$ cat config.mk
export PLATFORM = ihp-sg13g2
export DESIGN_NAME = alu_issue_stage
export DESIGN_NICKNAME = d
export VERILOG_FILES = /design/src/rtl/alu_issue_stage.sv
export SDC_FILE = /design/constraint.sdc
export NUM_CORES = 1
export LEC_CHECK = 0
export ABC_AREA = 1
export BUFFER_PORTS_ARGS = -buffer_cell sg13g2_buf_2
export CAP_MARGIN = 5
export CELL_PAD_IN_SITES_DETAIL_PLACEMENT = 0
export CELL_PAD_IN_SITES_GLOBAL_PLACEMENT = 1
export CORE_MARGIN = 18
export CORE_UTILIZATION = 32
export CTS_CLUSTER_DIAMETER = 30
export DETAILED_ROUTE_END_ITERATION = 7
export PLACE_DENSITY_LB_ADDON = 0.1
export SLEW_MARGIN = 20
export SYNTH_ARGS = -nofsm -noshare
export SYNTH_HDL_FRONTEND = slang
export SYNTH_SLANG_ARGS = --single-unit
$ cat constraint.sdc
create_clock -name CLK -period 1.2 [get_ports CLK]
set_input_delay 0.24 -clock CLK [delete_from_list [all_inputs] [get_ports CLK]]
set_output_delay 0.24 -clock CLK [all_outputs]
set_load 0.005 [all_outputs]
$ cat src/rtl/alu_issue_stage.sv
// Issue stage in front of the 16-bit ALU: decodes opcodes, forwards operands, and
// tracks each instruction through the ALU's one-cycle latency to writeback.
module alu_issue_stage #(
  parameter int WIDTH = 16,
  parameter int RADDR = 3
) (
  input  logic             CLK,
  input  logic             RST,
  input  logic             InValid,
  output logic             InReady,
  input  logic [3:0]       InOpcode,
  input  logic [RADDR-1:0] InRsAddr,
  input  logic [RADDR-1:0] InRtAddr,
  input  logic [WIDTH-1:0] InRsData,
  input  logic [WIDTH-1:0] InRtData,
  input  logic [WIDTH-1:0] InImm,
  input  logic [RADDR-1:0] InDest,
  output logic [WIDTH-1:0] FirstInput,
  output logic [WIDTH-1:0] SecondInput,
  output logic [2:0]       ALUOp,
  input  logic [WIDTH-1:0] AluResult,
  input  logic             AluZero,
  output logic             ResultValid,
  output logic [WIDTH-1:0] ResultData,
  output logic [RADDR-1:0] ResultDest,
  output logic             ResultWriteEn,
  output logic             BranchTaken,
  output logic             IllegalOp
);

  typedef enum logic [1:0] {BR_NONE, BR_EQ, BR_NE} br_e;

  logic             iss_valid_q, ex_valid_q;
  logic             iss_we_q, ex_we_q;
  logic [RADDR-1:0] iss_dest_q, ex_dest_q;
  br_e              iss_br_q, ex_br_q;
  logic [WIDTH-1:0] first_q, second_q;
  logic [2:0]       aluop_q;
  logic             illegal_q;

  logic             iss_valid_d, iss_we_d;
  logic [RADDR-1:0] iss_dest_d;
  br_e              iss_br_d;
  logic [WIDTH-1:0] first_d, second_d;
  logic [2:0]       aluop_d;

  logic [2:0]       dec_op;
  logic             dec_we, dec_imm, dec_ill;
  br_e              dec_br;
  logic             hazard, accept, fwd_rs, fwd_rt;
  logic [WIDTH-1:0] rs_val, rt_val;

  always_comb begin
    dec_op  = 3'd0;
    dec_we  = 1'b0;
    dec_imm = 1'b0;
    dec_ill = 1'b0;
    dec_br  = BR_NONE;
    case (InOpcode)
      4'd0: ;
      4'd1, 4'd2, 4'd3, 4'd4, 4'd5, 4'd6, 4'd7: begin
        dec_op = InOpcode[2:0];
        dec_we = 1'b1;
      end
      4'd8: begin
        dec_op  = 3'd1;
        dec_we  = 1'b1;
        dec_imm = 1'b1;
      end
      4'd9: begin
        dec_op = 3'd2;
        dec_br = BR_EQ;
      end
      4'd10: begin
        dec_op = 3'd2;
        dec_br = BR_NE;
      end
      default: dec_ill = 1'b1;
    endcase
  end

  // The ISSUE result is not available until next cycle, so a read of it must stall once.
  assign hazard  = iss_valid_q && iss_we_q &&
                   ((iss_dest_q == InRsAddr) || (!dec_imm && (iss_dest_q == InRtAddr)));
  assign InReady = !RST && !hazard;
  assign accept  = InValid && InReady;

  assign fwd_rs = ex_valid_q && ex_we_q && (ex_dest_q == InRsAddr);
  assign fwd_rt = ex_valid_q && ex_we_q && (ex_dest_q == InRtAddr);
  assign rs_val = fwd_rs ? AluResult : InRsData;
  assign rt_val = fwd_rt ? AluResult : InRtData;

  always_comb begin
    iss_valid_d = accept;
    iss_we_d    = accept && dec_we;
    iss_dest_d  = accept ? InDest : '0;
    iss_br_d    = accept ? dec_br : BR_NONE;
    first_d     = accept ? rs_val : '0;
    second_d    = accept ? (dec_imm ? InImm : rt_val) : '0;
    aluop_d     = accept ? dec_op : 3'd0;
  end

  always_ff @(posedge CLK) begin
    if (RST) begin
      iss_valid_q <= 1'b0;
      iss_we_q    <= 1'b0;
      iss_dest_q  <= '0;
      iss_br_q    <= BR_NONE;
      ex_valid_q  <= 1'b0;
      ex_we_q     <= 1'b0;
      ex_dest_q   <= '0;
      ex_br_q     <= BR_NONE;
      first_q     <= '0;
      second_q    <= '0;
      aluop_q     <= 3'd0;
      illegal_q   <= 1'b0;
    end else begin
      iss_valid_q <= iss_valid_d;
      iss_we_q    <= iss_we_d;
      iss_dest_q  <= iss_dest_d;
      iss_br_q    <= iss_br_d;
      ex_valid_q  <= iss_valid_q;
      ex_we_q     <= iss_we_q;
      ex_dest_q   <= iss_dest_q;
      ex_br_q     <= iss_br_q;
      first_q     <= first_d;
      second_q    <= second_d;
      aluop_q     <= aluop_d;
      if (accept && dec_ill) illegal_q <= 1'b1;
    end
  end

  assign FirstInput    = first_q;
  assign SecondInput   = second_q;
  assign ALUOp         = aluop_q;
  assign ResultValid   = ex_valid_q;
  assign ResultData    = AluResult;
  assign ResultDest    = ex_dest_q;
  assign ResultWriteEn = ex_valid_q && ex_we_q;
  assign BranchTaken   = ex_valid_q &&
                         (((ex_br_q == BR_EQ) && AluZero) || ((ex_br_q == BR_NE) && !AluZero));
  assign IllegalOp     = illegal_q;

endmodule
==> results.cfg, run 1 <==
[routing]
wl_per_cell_um = 23.0
drt-total-wl_mm = 11.7
drc = 0
vias = 2264
dr.pass1.iters = 4
ant_nets = 0
viasPerCell = 4.47
drtIter0Drc = 55

[timing]
period_share_pct = 98.4
drv_slew = 0
final.setup.tns_ns = 0
max-slew-margin-rel_pct = 93.1
skew_ns = 0.00575
worst_pin_slew_ns = 0.174
hold_viol_final = 0
setup_slack_ns = 0.0187
rsz0062_at_grt = yes
whs_ns = 0.154
min_period_ns = 1.18
drv_fanout = 0
finalSetupViolations = 0
fmax_ghz = 0.847

[setup_path]
crit_slowest_cell = dfrbpq_2
cpMostUsedCell = nand2_2
cp_cell_sequence = buf_1 > xnor2_1 > nand3_1 > nand2_1 > nand2_2 > nand2_2 > inv_2 > buf_2
slowest_delay_ns = 0.20
reg2reg_depth = 11
crit_type = reg2out
worstPathArrival_ns = 0.94
crit_path_start_kind = flop
end_kind = output port
cp_max_fo = 3
required_ns = 0.96

[global_route]
grt_max_degree = 9
grt.total_usage_pct = 6.53
grt_pass1_vias = 2477
grt_remaining_overflow = 0
grt_antenna_before_repair = 0
grt_pass1_wl_mm = 17.3

[power]
vdd_drop_max_mv = 5.76
leakagePower_uw = 0.498
power_density_nw_per_um2 = 512

[die]
io_pins = 140
dieArea_sq_um = 24600
taps = 0
initial_core_util_pct = 33.1
rows = 31
core_area_sq_um = 14100
die_x_um = 157
fp.dieH_um = 157

[clock_tree]
root_buffer = buf_4
cts_tree = done
clock_sinks = 50
clk_pin_slew_worst_paths_ns = 0.05
cts_buffer_depth = 2
htree_levels = 3
numCtsBuffers = 9
clk_latency_ns = 0.24

[logic_synthesis]
avgSynthCellArea_sq_um = 15.6
synth_area_leaders = dfrbpq_1 (52%), nand2_1 (14%), a21oi_2 (6.2%), o21ai_1 (4.1%), buf_1 (3.9%)
yosysUniqueCellTypes = 26
ys_seq_elements = 50
synth.most_common_cell = nand2_1
yosys.area.top_type_share_pct = 52.5
yosys_most_used_dff = dfrbpq_1
yosys.area.top_type = dfrbpq_1
ys_top_cells_by_count = nand2_1 (87), dfrbpq_1 (50), inv_1 (27), buf_1 (25), o21ai_1 (21)
synth_area_sq_um = 4670
ys_seq_area_share_pct = 52.5
synth-warning-count = 1
synth_cells = 299

[job]
cap_violations = 0

[cells_and_area]
area_growth_pct = 39.9
fillers = 908
post-route-util_pct = 46.2
diodes = 0
layout.nets = 584
drive_gt1_share_pct = 39.1

[placed_design]
dpl.hpwl_mm = 9.90
portBuffers = 139
dp_slack_ns = -0.0697
globalplace.congestion = 0.581

[hold_path]
hold_path_class = in2reg
min_path_cells = 2

[status]
status = finished, final reports clean
cell families (layout without fill, tap and decap cells):
logic type             after synthesis  in the layout  share of synthesized area [%]
AND/OR/NAND/NOR                    121            121                           20.3
buffers and inverters               59            218                           10.3
AO/OA/AOI/OAI                       58             58                           13.7
flip-flops                          50             50                           52.5
XOR/XNOR                            10             10                           3.11
other                                1             50                          0.156
metal layers:
| layer | share of wire [%] | global-route usage [%] | routed length [um] | vias to the layer above |
|---|---|---|---|---|
| Metal1 | - | - | - | 1323 |
| Metal2 | 54 | 15.8 | 6270 | 931 |
| Metal3 | 46 | 10.8 | 5350 | 10 |
| Metal4 | 0.46 | 0 | 54 | 0 |
| Metal5 | 0 | 0 | 0 | - |
registers in the layout, indices dropped and copies added (netlist names):
name,cells
FirstInput,16
SecondInput,16
ALUOp,3
ResultDest,3
iss_dest_q,3
ex_br_q,2
iss_br_q,2
IllegalOp,1
ResultValid,1
ex_we_q,1
iss_valid_q,1
iss_we_q,1
repair_timing:
| item | 4_1_cts | 5_1_grt |
|---|---|---|
| endpoints found under the setup margin | 1 | 40 |
| hold buffers | 0 | 0 |
| pin swaps | 4 | 5 |
| resized for setup | 3 | 8 |
| setup buffers | 7 | 3 |
| cloned | 0 | 0 |
through the flow:
step | cells | total power, uW | area [sq um]
after floorplan | 348 | 2510 | 5020
after global routing | 507 | 3500 | 6530
after global placement | 485 | 2700 | 6290
final | 507 | 3340 | 6530
after CTS | 505 | 3390 | 6490
after detailed placement | 485 | 2700 | 6290
cell type report:
type	count	area, sq um	share of cell area, %
Tie cell	50	363	5.56
Multi-Input combinational cell	189	1730	26.5
Clock inverter	6	32.7	0.500
Timing Repair Buffer	174	1650	25.2
Inverter	29	167	2.56
Clock buffer	9	131	2.00
Sequential cell	50	2460	37.7
layout by cell type (no fill, tap or decap), types with 5 or more instances in the layout:
cell,instances
xnor2_1,7
nand2_1,87
inv_1,32
a21oi_2,20
buf_2,144
o21ai_1,21
nor2_1,7
a21oi_1,16
buf_1,18
buf_4,17
nor2b_1,12
dfrbpq_1,45
nand3_1,5
dfrbpq_2,5
tiehi,50
report_power, final:
part / switching, uW / internal, uW
combinational: 162 / 174
sequential: 13.7 / 2310
clock: 386 / 292
worst paths after layout:
path | to | startpoint | slack [ns]
worst max-delay path | InReady | iss_dest_q[2] | 0.02
worst min-delay path | iss_dest_q[0] | InDest[0] | 0.15
worst max register to register | ALUOp[2] | iss_dest_q[2] | 0.07
worst min register to register | ex_br_q[1] | iss_br_q[1] | 0.27
critical path: cells and delay by family, from the launching register on:
family / cells / cell delay [ns]
AND/OR/NAND/NOR: 4 / 0.24
buffers and inverters: 3 / 0.17
flip-flops: 1 / 0.20
XOR/XNOR: 1 / 0.08
Power figures use the tool's default switching activity.
==> inputs of run 2 (changes only) <==
Settings changed: CELL_PAD_IN_SITES_GLOBAL_PLACEMENT 1 to 2, CORE_UTILIZATION 32 to 25.
==> run 2 against run 1 <==
Net effect:
- via count rose by 2.2%
- core utilization decreased by 9.1 points
- sequential cell count unchanged
- design area rose by 2.7%
- non-clock buffer count up 7
- critical endpoint unchanged
- highest routed layer unchanged
==> results.cfg, run 2 (synthesis gave the netlist of run 1 again) <==
[die]
initial_core_util_pct = 25.9
io_pins = 140
taps = 0
dieArea_sq_um = 29800
core_area_sq_um = 18000
die_x_um = 173
fp.dieH_um = 173
rows = 35

[global_route]
grt_remaining_overflow = 0
grt_max_degree = 9
grt_antenna_before_repair = 0
grt.total_usage_pct = 5.67
grt_pass1_vias = 2597
grt_pass1_wl_mm = 18.1

[setup_path]
crit_path_start_kind = flop
cp_cell_sequence = xor2_1 > nor2_1 > nand3_1 > nand2_2 > nand2_2 > nand2_2 > inv_1 > buf_2
crit_slowest_cell = dfrbpq_2
reg2reg_depth = 12
crit_type = reg2out
slowest_delay_ns = 0.20
worstPathArrival_ns = 0.94
cp_max_fo = 3
reg2reg_from = iss_dest_q[1]
end_kind = output port
required_ns = 0.96
r2r_setup_slack_ns = 0.10
cpMostUsedCell = nand2_2
reg2reg_to = FirstInput[8]

[routing]
vias = 2313
viasPerCell = 4.50
wl_per_cell_um = 24.7
ant_nets = 0
dr_wl_metal3_mm = 6.32
metal2Wirelength_mm = 6.27
drc = 0
drt-total-wl_mm = 12.7
drtIter0Drc = 53
route.metal4.wl_um = 84
dr.pass1.iters = 6

[cells_and_area]
final_cell_area_sq_um = 6700
post-route-util_pct = 37.2
layout.nets = 591
diodes = 0
fillers = 1242
final_common_cell = buf_2
area_growth_pct = 43.6
drive_gt1_share_pct = 40.5
layout_common_cells = buf_2 (142), nand2_1 (82), tiehi (50), dfrbpq_1 (44), inv_1 (32)

[timing]
min_period_ns = 1.18
finalSetupViolations = 0
fmax_ghz = 0.847
final.setup.tns_ns = 0
drv_fanout = 0
worst_pin_slew_ns = 0.186
skew_ns = 0.0113
period_share_pct = 98.3
drv_slew = 0
max-slew-margin-rel_pct = 92.6
hold_viol_final = 0
rsz0062_at_grt = yes

[clock_tree]
clk_latency_ns = 0.24
cts_buffer_depth = 2
cts_tree = done
numCtsBuffers = 9
root_buffer = buf_4
clk_pin_slew_worst_paths_ns = 0.05
htree_levels = 3
clock_sinks = 50

[job]
cap_violations = 0

[hold_path]
worstHoldEndpoint = iss_dest_q[0]
min_from = InDest[0]
min_path_cells = 2
hold_path_class = in2reg

[power]
power_density_nw_per_um2 = 505
leakagePower_uw = 0.731
vdd_drop_max_mv = 9.43

[placed_design]
portBuffers = 139
dpl-instance-area_sq_um = 6370
dpl.hpwl_mm = 10.7
globalplace.congestion = 0.566

[status]
status = finished, final reports clean
[run 2: changes by cell type in the layout (fill, tap and decap cells not counted), sizes merged]
| cell | before | now |
|---|---|---|
| buf | 183 | 190 |
[run 2: worst max-delay path by stage]
stage	end	from
floorplan	FirstInput[1]	InOpcode[2]
global placement	ALUOp[0]	InOpcode[2]
detailed placement	FirstInput[11]	InOpcode[2]
CTS	InReady	iss_dest_q[1]
global route	InReady	iss_dest_q[2]
finish	InReady	iss_dest_q[2]
[run 2: report_power, final]
part	total (uW)	internal, uW	switching [uW]
logic	367	193	174
clock network	692	292	399
registers	2330	2310	13.3
total	3390	2800	587
[run 2: per-layer routing]
| metal | global-route usage [%] | vias to the layer above | part of all wire (%) |
|---|---|---|---|
| Metal5 | 0 | - | 0 |
| Metal4 | 0 | 0 | 0.66 |
| Metal3 | 10.4 | 10 | 50 |
| Metal2 | 12.5 | 967 | 49 |
| Metal1 | - | 1336 | - |
[run 2: final cells by class]
class | instances | area [sq um] | share of cell area (%)
clock buffers | 9 | 131 | 1.95
clock inverters | 6 | 32.7 | 0.487
repair buffers | 181 | 1780 | 26.5
tie cells | 50 | 363 | 5.41
inverters | 29 | 163 | 2.44
flip-flops and latches | 50 | 2460 | 36.7
multi-input cells | 189 | 1770 | 26.5
[run 2: through the flow]
stage / total power [uW] / hold WS [ns] / instances / setup WS, ns
floorplan: 2510 / 0.246 / 348 / 0.0739
global placement: 2720 / 0.251 / 491 / -0.115
detailed placement: 2720 / 0.249 / 491 / -0.110
CTS: 3420 / 0.138 / 506 / 0.00188
global route: 3530 / 0.126 / 514 / -0.0676
finish: 3390 / 0.156 / 514 / 0.0199
[run 2: worst max-delay path, delay by kind of cell (launching register included)]
family | cells | cell delay [ns]
XOR/XNOR | 1 | 0.09
buffers and inverters | 2 | 0.10
flip-flops | 1 | 0.20
AND/OR/NAND/NOR | 5 | 0.31
[run 2: timing repair]
| item | 4_1_cts | 5_1_grt |
|---|---|---|
| setup buffers | 1 | 8 |
| setup endpoints to repair | 2 | 30 |
| resized for setup | 3 | 21 |
| hold buffers | 0 | 0 |
| pin swaps | 3 | 9 |
==> inputs of run 3 (changes only) <==
Clock period 1.2 ns to 0.95 ns, I/O delays scaled along.
==> run 3 against run 2 <==
Net effect:
- via count rose by 2.3%
- the run now ends with negative setup slack unresolved
- core utilization rose by 2.9 points
- clock-buffer cell count did not move
- global-route usage rose by 0.15 points
- final cell count rose by 3.5%
- sequential cell count did not move
- critical path depth rose by 1
- worst setup slack got worse by 0.29 ns
- clock power rose by 24%
- combinational power rose by 47%
==> results.cfg, run 3 (synthesis gave the netlist of run 1 again) <==
[setup_path]
slowest_delay_ns = 0.20
path_delay_family = simple AND/OR/NAND/NOR gates
crit_type = reg2out
crit_slowest_cell = dfrbpq_2
cp_cell_sequence = buf_1 > xnor2_1 > nand3_1 > nand2_1 > nand2_2 > nand2_2 > buf_2 > inv_2 > buf_2
end_kind = output port
cp_max_fo = 3
crit_buf_inv = 4
required_ns = 0.76
crit_path_start_kind = flop
worstPathArrival_ns = 1.03

[routing]
drt-total-wl_mm = 12.8
vias = 2366
drtIter0Drc = 77
drc = 0
ant_nets = 0
dr.pass1.iters = 4
viasPerCell = 4.45
wl_per_cell_um = 24.1

[placed_design]
dp.cells = 509
portBuffers = 139
globalplace.congestion = 0.554
dpl.hpwl_mm = 10.7
dpl-instance-area_sq_um = 6570

[clock_tree]
clk_latency_ns = 0.25
ctsHoldBuffers = 0
numCtsBuffers = 9
htree_levels = 3
cts_buffer_depth = 2
root_buffer = buf_4
clk_pin_slew_worst_paths_ns = 0.05
cts_tree = done
clock_sinks = 50

[global_route]
grt.total_usage_pct = 5.83
grt_pass1_wl_mm = 18.7
grt_max_degree = 9
grt_remaining_overflow = 0
grt_antenna_before_repair = 0
grt_pass1_vias = 2678

[power]
vdd_drop_max_mv = 3.83
pwr-share-comb_pct = 12.5
leakagePower_uw = 0.710
swShare_pct = 17.1
power_uw = 4340
clockPowerShare_pct = 19.8
power_density_nw_per_um2 = 600
internal_power_uw = 3600
seqPwrFrac_pct = 67.8
power_switching_uw = 740

[cells_and_area]
final_cell_count_no_fill = 532
diodes = 0
final_cell_area_sq_um = 7220
layout_common_cells = buf_2 (145), nand2_1 (87), tiehi (50), dfrbpq_1 (48), a21oi_2 (32)
post-route-util_pct = 40.1
drive_gt1_share_pct = 42.3
final_common_cell = buf_2
area_growth_pct = 54.8
layout.nets = 609
fillers = 1216

[timing]
rsz0062_at_grt = yes
min_period_ns = 1.22
finalSetupViolations = 43
worst_pin_slew_ns = 0.182
period_share_pct = 128
hold_viol_final = 0
max-slew-margin-rel_pct = 92.8
drv_fanout = 0
fmax_ghz = 0.822
setup_slack_ns = -0.266
drv_slew = 0
whs_ns = 0.103
skew_ns = 0.00786

[die]
taps = 0
dieArea_sq_um = 29800
core_area_sq_um = 18000
initial_core_util_pct = 25.9
die_x_um = 173
rows = 35
io_pins = 140
fp.dieH_um = 173

[job]
cap_violations = 0

[status]
violations = negative setup slack
status = complete, but fails checks

[hold_path]
hold_path_class = in2reg
run 3: changes by cell type in the layout (fill, tap and decap cells not counted), moves of 5 or more:
cell     before  now
nand2_2       8    3
a21oi_2      25   32
nand2_1      82   87
buf_16        1    9
a21oi_1      11    4
run 3: worst paths after layout:
kind | end | cells after the start | slack (ns) | start
setup / recovery | InReady | 9 | -0.27 | iss_dest_q[2]
hold / removal | iss_dest_q[2] | 2 | 0.10 | InDest[2]
setup reg to reg | SecondInput[13] | 13 | -0.23 | iss_dest_q[2]
hold reg to reg | ex_br_q[1] | 1 | 0.26 | iss_br_q[1]
run 3: what timing repair did:
item | CTS | global route
gates resized for setup | 34 | 16
setup buffers | 9 | 3
endpoints found under the setup margin | 43 | 45
pin swaps | 19 | 5
run 3: cell type report:
class	count	area (sq um)	share of cell area, %
multi-input cells	189	1810	25.0
tie cells	50	363	5.02
inverters	29	169	2.34
clock buffers	9	131	1.81
repair buffers	199	2270	31.4
clock inverters	6	32.7	0.452
flip-flops and latches	50	2450	34.0
run 3: power groups by stage:
stage | combinational (uW) | sequential [uW] | clock (uW)
after floorplan | 198 | 2980 | 0
after global placement | 463 | 2980 | 0
after detailed placement | 464 | 2980 | 0
after CTS | 517 | 2940 | 912
after global routing | 602 | 2940 | 998
final | 540 | 2940 | 858
run 3: per-layer routing:
layer | up-vias | global-route usage, % | routed length (um)
Metal3 | 10 | 10.5 | 6310
Metal5 | - | 0 | 0
Metal2 | 982 | 13.1 | 6450
Metal4 | 0 | 0 | 39
Metal1 | 1374 | - | -
run 3: metrics by stage:
stage / setup WS, ns / TNS (ns)
2_1_floorplan: -0.126 / -3.68
3_3_place_gp: -0.288 / -10.82
3_5_place_dp: -0.293 / -10.81
4_1_cts: -0.271 / -6.66
5_1_grt: -0.384 / -13.38
6_report: -0.266 / -9.15
